<file path="src/rtl/multi_gamepad_scanner.sv">
// Scans NUM_PADS Mega Drive/Genesis pads over one shared select line, detecting
// presence and 3/6-button type, and publishes all results atomically in one commit cycle.
module multi_gamepad_scanner #(
    parameter int NUM_PADS        = 2,
    parameter int SETTLE_CYCLES   = 500,
    parameter int SIX_BUTTON      = 1,
    parameter int IDLE_GAP_CYCLES = 100000
) (
    input  logic                   clk,
    input  logic                   rst_n,
    input  logic                   enable,
    input  logic [6*NUM_PADS-1:0]  pad_pins,
    output logic                   select,
    output logic [12*NUM_PADS-1:0] btn_out,
    output logic [12*NUM_PADS-1:0] btn_pressed,
    output logic [NUM_PADS-1:0]    pad_present,
    output logic [NUM_PADS-1:0]    pad_six,
    output logic                   scan_done,
    output logic                   busy
);

    localparam int NUM_PHASES = (SIX_BUTTON != 0) ? 8 : 2;
    localparam int SW = (SETTLE_CYCLES > 1) ? $clog2(SETTLE_CYCLES) : 1;
    localparam int GW = (IDLE_GAP_CYCLES > 0) ? $clog2(IDLE_GAP_CYCLES + 1) : 1;
    localparam logic [SW-1:0] SETTLE_LAST = SW'(SETTLE_CYCLES - 1);
    localparam logic [GW-1:0] GAP_LAST    = GW'(IDLE_GAP_CYCLES - 1);
    localparam logic [2:0]    PHASE_LAST  = 3'(NUM_PHASES - 1);

    typedef enum logic [1:0] {S_IDLE, S_SCAN, S_COMMIT, S_GAP} state_t;

    state_t state_q, state_d;

    logic [6*NUM_PADS-1:0]         pin_meta, pin_sync;
    logic [NUM_PADS-1:0][5:0]      pin_low;
    logic [SW-1:0]                 settle_q;
    logic [2:0]                    phase_q;
    logic [GW-1:0]                 gap_q;
    logic                          phase_end, gap_end;

    logic [NUM_PADS-1:0][11:0]     sh_btn;
    logic [NUM_PADS-1:0]           sh_present, sh_six;
    logic [NUM_PADS-1:0][11:0]     commit_btn, held_btn;
    logic [NUM_PADS-1:0]           commit_six, held_present, held_six;

    always_ff @(posedge clk or negedge rst_n) begin
        if (!rst_n) begin
            pin_meta <= '0;
            pin_sync <= '0;
        end else begin
            pin_meta <= pad_pins;
            pin_sync <= pin_meta;
        end
    end

    // Pins are active-low; work with the inverted view from here on.
    assign pin_low   = ~pin_sync;
    assign phase_end = (state_q == S_SCAN) && (settle_q == SETTLE_LAST);
    assign gap_end   = (state_q == S_GAP) &&
                       ((IDLE_GAP_CYCLES == 0) || (gap_q == GAP_LAST));

    always_ff @(posedge clk or negedge rst_n) begin
        if (!rst_n) begin
            state_q <= S_IDLE;
        end else begin
            state_q <= state_d;
        end
    end

    always_comb begin
        state_d = state_q;
        case (state_q)
            S_IDLE:   if (enable) state_d = S_SCAN;
            S_SCAN:   if (phase_end && (phase_q == PHASE_LAST)) state_d = S_COMMIT;
            S_COMMIT: state_d = S_GAP;
            S_GAP:    if (gap_end) state_d = S_IDLE;
            default:  state_d = S_IDLE;
        endcase
    end

    always_comb begin
        select      = 1'b1;
        busy        = 1'b0;
        scan_done   = 1'b0;
        btn_out     = held_btn;
        btn_pressed = '0;
        pad_present = held_present;
        pad_six     = held_six;
        case (state_q)
            S_SCAN: begin
                select = ~phase_q[0];
                busy   = 1'b1;
            end
            S_COMMIT: begin
                busy        = 1'b1;
                scan_done   = 1'b1;
                btn_out     = commit_btn;
                btn_pressed = commit_btn & ~held_btn;
                pad_present = sh_present;
                pad_six     = commit_six;
            end
            default: ;
        endcase
    end

    // Every counter restarts from zero on each phase or state change.
    always_ff @(posedge clk or negedge rst_n) begin
        if (!rst_n) begin
            settle_q <= '0;
            phase_q  <= '0;
            gap_q    <= '0;
        end else begin
            if ((state_q != S_SCAN) || phase_end) settle_q <= '0;
            else                                  settle_q <= settle_q + SW'(1);

            if ((state_q != S_SCAN) || (phase_end && (phase_q == PHASE_LAST))) phase_q <= '0;
            else if (phase_end)                                                phase_q <= phase_q + 3'd1;

            if (state_q != S_GAP) gap_q <= '0;
            else                  gap_q <= gap_q + GW'(1);
        end
    end

    always_ff @(posedge clk or negedge rst_n) begin
        if (!rst_n) begin
            sh_btn     <= '0;
            sh_present <= '0;
            sh_six     <= '0;
        end else if (phase_end) begin
            for (int p = 0; p < NUM_PADS; p++) begin
                case (phase_q)
                    3'd0: begin
                        sh_btn[p][6]   <= pin_low[p][5];
                        sh_btn[p][5]   <= pin_low[p][4];
                        sh_btn[p][3:0] <= pin_low[p][3:0];
                    end
                    3'd1: begin
                        sh_btn[p][7]  <= pin_low[p][5];
                        sh_btn[p][4]  <= pin_low[p][4];
                        sh_present[p] <= pin_low[p][2] & pin_low[p][3];
                    end
                    3'd5: sh_six[p] <= &pin_low[p][3:0];
                    3'd6: sh_btn[p][11:8] <= sh_six[p] ? pin_low[p][3:0] : 4'b0000;
                    default: ;
                endcase
            end
        end
    end

    // Absent pads report nothing; extended buttons only count on a detected 6-button pad.
    always_comb begin
        commit_six = '0;
        commit_btn = '0;
        for (int p = 0; p < NUM_PADS; p++) begin
            commit_six[p] = (SIX_BUTTON != 0) && sh_present[p] && sh_six[p];
            if (sh_present[p]) begin
                commit_btn[p][7:0]  = sh_btn[p][7:0];
                commit_btn[p][11:8] = commit_six[p] ? sh_btn[p][11:8] : 4'b0000;
            end
        end
    end

    always_ff @(posedge clk or negedge rst_n) begin
        if (!rst_n) begin
            held_btn     <= '0;
            held_present <= '0;
            held_six     <= '0;
        end else if (state_q == S_COMMIT) begin
            held_btn     <= commit_btn;
            held_present <= sh_present;
            held_six     <= commit_six;
        end
    end

endmodule
</file>
<file path="config.mk">
export PLATFORM = asap7
export DESIGN_NAME = multi_gamepad_scanner
export DESIGN_NICKNAME = d
export VERILOG_FILES = /design/src/rtl/multi_gamepad_scanner.sv
export SDC_FILE = /design/constraint.sdc
export NUM_CORES = 1
export LEC_CHECK = 0
export ABC_AREA = 1
export BUFFER_PORTS_ARGS = -buffer_cell BUFx2_ASAP7_75t_R
export CORE_UTILIZATION = 56
export CORNER = BC
export DETAILED_ROUTE_END_ITERATION = 16
export HOLD_SLACK_MARGIN = 15.0
export MAX_ROUTING_LAYER = M5
export PLACE_DENSITY = 0.78
export SYNTH_ARGS = -nofsm -noshare
export SYNTH_HDL_FRONTEND = slang
export SYNTH_SLANG_ARGS = --single-unit
</file>
<file path="constraint.sdc">
# times in ps, capacitances in fF
create_clock -name clk -period 380 [get_ports clk]
set_clock_uncertainty 10 [all_clocks]
set_input_delay 57 -clock clk [delete_from_list [all_inputs] [get_ports clk]]
set_output_delay 57 -clock clk [all_outputs]
set_load 5 [all_outputs]
</file>
# [After elaboration in Yosys (flattened, before gate mapping)]
# Cells that the tools add are included.
# Widths: inputs -> output; s select.
[word_totals] register_bits=111 romBits=0 latchBits=0 mem_count=0 out_inout_bits=55 wordCells=80 ram_bits=0
[op_classes] order_cmp=0 n_eq_ne=14 multipliers=0 reduce_logical=18 div_mod_pow=0 bitwise=6 muxes=21 shifts=0 add_sub_neg=3
[ops] op="$mux 24" count=2
[ops] op="$and 24x24->24" count=1
[ops] op="$mux 12" count=2
[ops] op="$not 24->24" count=1
[ops] op="$add 17x1->17 const B" count=1
[ops] op="$eq 17x17->1 const B" count=1
[ops] op="$mux 17" count=1
[ops] op="$mux 4" count=4
[ops] op="$not 12->12" count=1
[ops] op="$mux 2" count=5
[ops] op="$add 9x1->9 const B" count=1
[ops] op="$eq 3x3->1 const B" count=3
[ops] op="$eq 9x9->1 const B" count=1
[ops] op="$mux 9" count=1
[ops] op="$pmux 2 s4" count=1
[ops] op="$reduce_and 2->1" count=4
[ops] op="$reduce_and 4->1" count=2
[ops] op="$mux 3" count=2
[ops] op="$ne 2x2->1 const B" count=3
[ops] op="$logic_and 1x1->1" count=5
[ops] op="$eq 2x2->1 const B" count=2
[ops] op="$ne 2x1->1 const B" count=2
[ops] op="$add 3x1->3 const B" count=1
[ops] op="$eq 3x1->1 const B" count=1
[ops] op="other kinds (10)" count=14

# [Longest topological paths before layout]
# Gate-level depths: netlist of run 1.
[logic_depth] ltp_word=5 depth_mapped=8

# [Worst setup path before layout of run 1]
# Ideal clock, no wire load.
[synth_timing] path_kind="register to output" from="reg state_q[0]" to="out btn_out[0]" path_stages_with_launch=8 slack_ps=123.1 t_arrival_ps=189.9 path_buffers=3 path_cell_list="DFFASRHQNx1 BUFx4f INVx1 NOR2x1 INVx1 BUFx2 BUFx2 AO22x1"
[synth_via] elab_chain_len=2
[synth_rtl] item="start: declaration" line="31" rtl="state_t state_q, state_d;"
[synth_rtl] item="start signal: assignment" line="65" rtl="state_q <= state_d;"
[synth_rtl] item="$eq 2x2->1" line="88" rtl="case (state_q)"
[synth_rtl] item="$mux 24" line="88"
[synth_rtl] item="end: declaration" line="14" rtl="output logic [12*NUM_PADS-1:0] btn_out,"
# No other way between the ends.

# [Worst setup path after layout of run 1]
[layout_timing] from="reg state_q[0]" to="out btn_out[4]"
# Same word-level chain as after synthesis.

==> results of run 1 <==
## routing by layer
| layer | global-route usage (%) | up-vias | wire, um |
|---|---|---|---|
| M6 | - | 0 | 0 |
| M5 | 2.59 | 0 | 37 |
| M4 | 2.34 | 51 | 118 |
| M3 | 19.6 | 271 | 733 |
| M7 | - | - | 0 |
| M2 | 20.8 | 2893 | 499 |
| M1 | - | 2019 | - |
## area by class of cell
type                            count  area [um^2]
Clock buffer                       11         1.22
Multi-Input combinational cell    298         32.1
Tie cell                          111         4.86
Sequential cell                   111         42.1
Inverter                          115         5.09
Tap cell                           88         2.57
Clock inverter                      5        0.977
Timing Repair Buffer              107         7.89
Fill cell                         709         45.0
## timing repair
| action | in CTS | in global routing |
|---|---|---|
| resized for setup | 0 | 0 |
| setup endpoints to repair | 0 | 0 |
| hold buffers | 36 | 0 |
| hold endpoints to repair | 12 | 0 |
## synth_stat cells, drive strengths merged, types with 5 or more instances
master     count  share of area (%)
INV          115                6.3
NAND3         34                7.1
AND2          14                1.5
NAND2         65                7.3
AOI21         11                1.6
AO21          10                1.1
OAI21         34                4.9
NOR2          38                4.5
OA21           5               0.63
AO22          16                2.6
DFFASRHQN    111                 52
AO32           8                1.2
BUF           16                1.8
AND3          52                5.6
## power breakdown
part	internal (mW)	switching, mW	total, mW
sequential	0.287	0.0213	0.308
clock	0.0909	0.156	0.247
combinational	0.0512	0.129	0.181
total	0.429	0.306	0.735
## through the flow
step	hold WS, ps	setup WS (ps)	cells
6_report	15.4	15.5	846
5_1_grt	19.0	4.07	846
4_1_cts	19.0	21.6	846
3_5_place_dp	21.1	78.4	794
3_3_place_gp	21.1	88.1	794
2_1_floorplan	20.8	123	651
## worst max-delay path, cell delays in order, from the launching register on
cell	delay, ps
DFFASRHQNx1	66
INVx1	28
NOR2x1	19
INVx1	63
AO22x1	39
BUFx2	21
## cells by family (layout without fill, tap and decap cells)
logic type / after synthesis / after routing / share of synthesized area [%]
AO/OA/AOI/OAI: 85 / 85 / 12.1
XOR/XNOR: 1 / 1 / 0.198
buffers and inverters: 131 / 238 / 8.14
flip-flops: 111 / 111 / 52.1
other: 1 / 111 / 0.0541
AND/OR/NAND/NOR: 212 / 212 / 27.4
## sequential cells by signal (all words and copies together), names as in the netlist, 3 cells and up
register  count
sh_btn       24
gap_q        17
phase_q       3
pin_meta     12
held_btn     24
settle_q      9
pin_sync     12
## path summary, 6_finish.rpt
| kind | end | slack, ps | cells past startpoint |
|---|---|---|---|
| worst max-delay path | btn_out[4] | 15 | 5 |
| worst min-delay path | held_btn[15]$_DFF_PN0_ | 15 | 1 |
| worst max register to register | held_btn[4]$_DFF_PN0_ | 132 | 4 |
| worst min register to register | pin_sync[10]$_DFF_PN0_ | 18 | 1 |
| max in group asynchronous | sh_btn[4]$_DFFE_PN0P_ | 236 | 2 |
| min in group clk | pin_sync[10]$_DFF_PN0_ | 18 | 1 |
==> flow_summary.ini, run 1 <==
[outcome]
run_status = complete, no violations

[sta]
post-route-min-period_ps = 365
setup_tns_ps = 0
grt_setup_unrepaired = no
relSlewSlack_pct = 43.1
min_period_over_period_pct = 95.9
hold_viol = 0
tightest_slew_ps = 182
fmax_ghz = 2.74
setup_violations = 0
finalMaxSlewViolations = 0

[power]
power_leakage_nw = 42.3
power_density_nw_per_um2 = 7600
p_total_mw = 0.735
ir_drop_mv = 2.85

[layout]
design_area_um2 = 96.8
final_core_util_pct = 68.3
finalNetCount = 768
syn_to_final_growth_pct = 19.8
diodes = 0
layout_commonest_cell = INVx1
drive_gt1_share_pct = 21.0
final_cell_mix = INVx1, DFFASRHQNx1, TIEHIx1, BUFx2, NAND2x1

[floorplan]
rows = 44
coreArea_um2 = 142
die_h_um = 14.0
start_util_pct = 57.0
die_area_um2 = 196
io_pins = 70
die_w_um = 14.0

[routing]
drt-wirelength-per-cell_um = 1.64
drc_errors = 0
wirelength_mm = 1.39
viasPerCell = 6.19
ant_nets = 0
via_count = 5234
dr.pass1.iters = 4
dr.first_iter.drc_count = 85

[global_routing]
grt_pass1_vias = 5018
grt_usage_pct = 12.1
grt_max_degree = 49
overflow = 0
grt_pass1_wl_mm = 2.35

[clock_tree]
tritoncts = done
cts.reportedPaths.clkPinSlew_ps = 25
cts_root_buf = BUFx4
htreeDepth = 3
clock_latency_ps = 51
cts.path.max_buffers = 2
cts_setup_buffers = 0
cts_buffers = 9
clkSinkCount = 111

[worst_setup_path]
r2r_start = state_q[0]$_DFFE_PN0P_
critPathLaunch = state_q[0]$_DFFE_PN0P_
start_kind = flop
cp.arrival_ps = 298
cp_data_required_time_ps = 313
path_class = reg2out
path_max_fanout = 29
end_kind = primary output

[logic_synthesis]
synth_cell_type_count = 30
synthArstFlopShare_pct = 100
yosys_warnings = 1
ys_seq_area_share_pct = 52.1
ys_ff_latch = 111
syn-cell-area_um2 = 80.8
synthFlopType = DFFASRHQNx1
syn_avg_cell_area_um2 = 0.149
syn_inst = 541

[placed_design]
post_dp_cell_area_um2 = 92.0
port_buffers = 69
gp_congestion = 0.608
post-dp-hpwl_mm = 1.02

[hold_path]
hp-class = in2async

[job]
maxCapViolCount = 0
Power figures use the tool's default switching activity.
==> run 2: changes to the inputs <==
- BUFFER_PORTS_ARGS: -buffer_cell BUFx2_ASAP7_75t_R -> -buffer_cell BUFx4_ASAP7_75t_R
==> flow_summary.ini, run 2 (synthesized netlist as in run 1, its figures left out) <==
[outcome]
run_status = complete, no violations

[routing]
wl_m2_um = 524
m4_length_um = 93
via_count = 5240
drc_errors = 0
viasPerCell = 6.30
wirelength_mm = 1.41
dr.pass1.iters = 3
ant_nets = 0
dr.first_iter.drc_count = 76
drt-wirelength-per-cell_um = 1.69
wl_m3_um = 754

[floorplan]
die_w_um = 14.0
die_h_um = 14.0
die_area_um2 = 196
rows = 44
start_util_pct = 57.0
coreArea_um2 = 142
io_pins = 70

[layout]
drive_gt1_share_pct = 19.5
syn_to_final_growth_pct = 21.0
reg_top3 = held_btn x24, sh_btn x24, gap_q x17
layout_commonest_cell = INVx1
final_cell_mix = INVx1, DFFASRHQNx1, TIEHIx1, BUFx4, NAND2x1
diodes = 0
design_area_um2 = 97.8
finalNetCount = 754

[power]
power_leakage_nw = 44.2
p_total_mw = 0.735
ir_drop_mv = 2.95
power_density_nw_per_um2 = 7520

[worst_setup_path]
start_kind = flop
path_class = reg2out
end_kind = primary output
reg2reg_slack_ps = 135
path_max_fanout = 29
cp_data_required_time_ps = 313
cp.arrival_ps = 297

[clock_tree]
cts_buffers = 9
cts.reportedPaths.clkPinSlew_ps = 25
cts.path.max_buffers = 2
cts_root_buf = BUFx4
clkSinkCount = 111
htreeDepth = 3
cts_setup_buffers = 0
hold_buffers = 24
cts_resized = 0
clock_latency_ps = 52
tritoncts = done

[sta]
setup_tns_ps = 0
finalMaxSlewViolations = 0
tightest_slew_ps = 280
post-route-min-period_ps = 364
hold_viol = 0
min_period_over_period_pct = 95.8
grt_setup_unrepaired = no
relSlewSlack_pct = 12.4
fmax_ghz = 2.75
setup_violations = 0

[global_routing]
grt_usage_pct = 11.9
overflow = 0
grt_max_degree = 112
grt_pass1_wl_mm = 2.34
grt_pass1_vias = 4958

[job]
maxCapViolCount = 0

[placed_design]
gp_congestion = 0.606
port_buffers = 69
post-dp-hpwl_mm = 1.03
post_dp_cell_area_um2 = 93.7

[hold_path]
hp-class = in2async
[run 2: layout make-up]
class / count / area [um^2]
Clock inverter: 7 / 1.37
Clock buffer: 9 / 0.919
Tie cell: 111 / 4.86
Sequential cell: 111 / 42.1
Fill cell: 755 / 44.0
Tap cell: 88 / 2.57
Multi-Input combinational cell: 298 / 32.1
Timing Repair Buffer: 93 / 8.79
Inverter: 115 / 5.09
[run 2: per-layer routing]
metal,global-route usage (%),up-vias,part of all wire [%]
M1,-,1991,-
M2,20.0,2965,37
M3,19.8,235,54
M4,2.42,49,6.6
M5,2.36,0,2.6
M6,-,0,0
M7,-,-,0
[run 2: where the power goes]
group	switching (mW)	internal (mW)	total (mW)	leakage (nW)
combinational	0.128	0.0534	0.182	31.3
sequential	0.0215	0.287	0.309	11.5
clock	0.168	0.0764	0.244	1.37
total	0.318	0.417	0.735	44.2
[run 2: path summary, 6_finish.rpt]
path                                              from                     end  cells after the start
worst max-delay path            state_q[0]$_DFFE_PN0P_              btn_out[3]                      5
worst min-delay path                             rst_n  held_btn[16]$_DFF_PN0_                      1
worst max register to register  state_q[0]$_DFFE_PN0P_   held_btn[3]$_DFF_PN0_                      4
worst min register to register   pin_meta[2]$_DFF_PN0_   pin_sync[2]$_DFF_PN0_                      1
max in group asynchronous                        rst_n   pin_sync[4]$_DFF_PN0_                      1
min in group clk                 pin_meta[2]$_DFF_PN0_   pin_sync[2]$_DFF_PN0_                      1
[run 2: worst max-delay path: stages (launching register included)]
cell and delay (ps):
DFFASRHQNx1 66, INVx1 28, NOR2x1 19, INVx1 56, AO22x1 38, BUFx4 23
[run 2: stage by stage]
step                setup WS, ps  cells  util, %  hold slack (ps)
floorplan                    123    651        -             20.8
global placement            84.7    792     66.1             21.1
detailed placement          79.7    792     66.1             21.5
CTS                         20.2    832     69.0             18.0
global route                7.90    832     69.0             17.1
finish                      16.0    832     69.0             13.3
==> run 3: changes to the inputs <==
- ABC_AREA: 1 -> 0
- PLACE_DENSITY: 0.78 -> 0.79
==> flow_summary.ini, run 3 <==
[power]
switching_power_mw = 0.215
seqPwrFrac_pct = 50.6
power_leakage_nw = 38.8
intPower_mw = 0.424
power_density_nw_per_um2 = 7400
clock_power_share_pct = 37.9
p_sw_share_pct = 33.6
comb_power_share_pct = 11.5
ir_drop_mv = 5.38

[global_routing]
grt_max_degree = 112
grt_pass1_wl_mm = 2.08
grt_pass1_vias = 4284
overflow = 0
grt_usage_pct = 12.0

[logic_synthesis]
synth_most_common_cell = DFFASRHQNx1
yosys_warnings = 1
syn_inst = 418
synth.area.top_cells = DFFASRHQNx1, AND3x1, OAI22x1
ys_seq_area_share_pct = 60.1
synth.top_cell.area_share_pct = 60.1
synthFlopType = DFFASRHQNx1
syn_avg_cell_area_um2 = 0.167
ys_ff_latch = 111
synthArstFlopShare_pct = 100
synth_common_cells = DFFASRHQNx1, INVx1, AND3x1
synth_cell_type_count = 26
syn-cell-area_um2 = 70.0
synth_top_cell_by_area = DFFASRHQNx1

[worst_setup_path]
path_class = reg2out
r2r_start = settle_q[0]$_DFF_PN0_
reg2reg_slack_ps = 113
start_kind = flop
r2r_end = sh_btn[2]$_DFFE_PN0P_
end_kind = primary output
worst_path_largest_cell_delay_ps = 62
crit_chain = INVx1 -> OR3x1 -> OR2x2 -> OAI22x1 -> BUFx4
crit_slowest_cell = DFFASRHQNx1
critPathLaunch = state_q[0]$_DFFE_PN0P_
cp_data_required_time_ps = 313
reg2reg_depth = 4
path_max_fanout = 11
crit_end = btn_out[8]
cp.arrival_ps = 288

[floorplan]
die_w_um = 13.2
die_h_um = 13.2
die_area_um2 = 174
io_pins = 70
start_util_pct = 56.9
coreArea_um2 = 123
rows = 41

[sta]
relSlewSlack_pct = 25.6
grt_setup_unrepaired = no
min_period_over_period_pct = 93.3
tightest_slew_ps = 238
fmax_ghz = 2.82
post-route-min-period_ps = 355
hold_viol = 0
whs_ps = 17.5
finalMaxSlewViolations = 0
fin_ws_ps = 25.4
setup_tns_ps = 0
setup_violations = 0

[clock_tree]
clock_latency_ps = 52
htreeDepth = 3
cts.path.max_buffers = 2
clkSinkCount = 111
cts_setup_buffers = 0
cts_root_buf = BUFx4
tritoncts = done
cts.reportedPaths.clkPinSlew_ps = 24
cts_buffers = 9

[outcome]
run_status = complete, no violations

[routing]
m4_length_um = 93
ant_nets = 0
wl_m3_um = 660
viasPerCell = 6.61
dr.first_iter.drc_count = 144
drt-wirelength-per-cell_um = 1.80
drc_errors = 0
wirelength_mm = 1.25
wl_m2_um = 448
via_count = 4612
dr.pass1.iters = 4

[layout]
finalNetCount = 626
reg_top3 = held_btn x24, sh_btn x24, gap_q x17
syn_to_final_growth_pct = 23.3
design_area_um2 = 86.3
final_cell_mix = DFFASRHQNx1, TIEHIx1, BUFx4, INVx1, AND3x1
drive_gt1_share_pct = 24.8
diodes = 0
final_core_util_pct = 70.1

[placed_design]
pre_cts_slack_ps = 84.7
gp_congestion = 0.603
post_dp_cell_area_um2 = 82.6
port_buffers = 69
post-dp-hpwl_um = 902

[hold_path]
hp-class = reg2reg

[job]
maxCapViolCount = 0
==> run 3: cell count changes after synthesis, moves of 12 or more <==
cell / before / now
INVx1: 113 / 55
NAND2x1: 61 / 21
NAND3x1: 32 / 0
NOR2x1: 32 / 4
OAI22x1: 1 / 24
AO22x1: 16 / 0
OR3x1: 1 / 16
OR4x1: 3 / 16
OA21x2: 5 / 17
OAI21x1: 34 / 22
==> run 3: power groups by stage <==
stage	Clock, mW	Combinational (mW)	Sequential [mW]
2_1_floorplan	0	0.0519	0.329
3_3_place_gp	0	0.0668	0.332
3_5_place_dp	0	0.0675	0.332
4_1_cts	0.245	0.0732	0.323
5_1_grt	0.258	0.0782	0.325
6_report	0.242	0.0737	0.323
==> run 3: kinds of logic (layout without fill, tap and decap cells) <==
logic type,Yosys count,after routing,synth area share [%]
AND/OR/NAND/NOR,139,139,18.4
flip-flops,111,111,60.1
AO/OA/AOI/OAI,83,83,13.8
buffers and inverters,77,165,6.00
XOR/XNOR,7,7,1.62
other,1,111,0.0625
==> run 3: per-stage QoR <==
stage	cells	power (mW)
detailed placement	658	0.400
global route	698	0.661
CTS	698	0.641
global placement	658	0.399
floorplan	528	0.381
finish	698	0.639
==> run 3: how the worst min path moves through the flow <==
stage                          startpoint                     end  slack [ps]  depth (start not counted)
floorplan           pin_meta[0]$_DFF_PN0_   pin_sync[0]$_DFF_PN0_          21                          1
global placement    pin_meta[0]$_DFF_PN0_   pin_sync[0]$_DFF_PN0_          21                          1
detailed placement  pin_meta[8]$_DFF_PN0_   pin_sync[8]$_DFF_PN0_          21                          1
CTS                 pin_meta[7]$_DFF_PN0_   pin_sync[7]$_DFF_PN0_          19                          1
global route                 pad_pins[11]  pin_meta[11]$_DFF_PN0_          17                          3
finish              pin_meta[7]$_DFF_PN0_   pin_sync[7]$_DFF_PN0_          18                          1
==> run 3: cell type report <==
| class | count | area (um^2) |
|---|---|---|
| Clock inverter | 6 | 0.802 |
| Sequential cell | 111 | 42.1 |
| Tap cell | 82 | 2.39 |
| Clock buffer | 10 | 1.15 |
| Inverter | 55 | 2.41 |
| Timing Repair Buffer | 94 | 8.94 |
| Tie cell | 111 | 4.86 |
| Fill cell | 634 | 36.8 |
| Multi-Input combinational cell | 229 | 23.7 |
==> run 3: critical path, delay by kind of cell (launching register included) <==
kind,cells,cell delay [ps]
simple gates,2,101
compound gates,1,15
buf+inv,2,56
flops,1,62
==> run 3: layer usage <==
layer / track usage (%) / part of all wire (%) / vias to the layer above
M1: - / - / 1697
M4: 2.08 / 7.4 / 52
M7: - / 0 / -
M3: 19.0 / 53 / 280
M5: 3.84 / 4.0 / 0
M6: - / 0 / 0
M2: 20.3 / 36 / 2583
==> run 3: repair_timing <==
item | in CTS | in global routing
hold buffers | 24 | 0
gates resized for setup | 0 | 0
hold endpoints to repair | 12 | 0
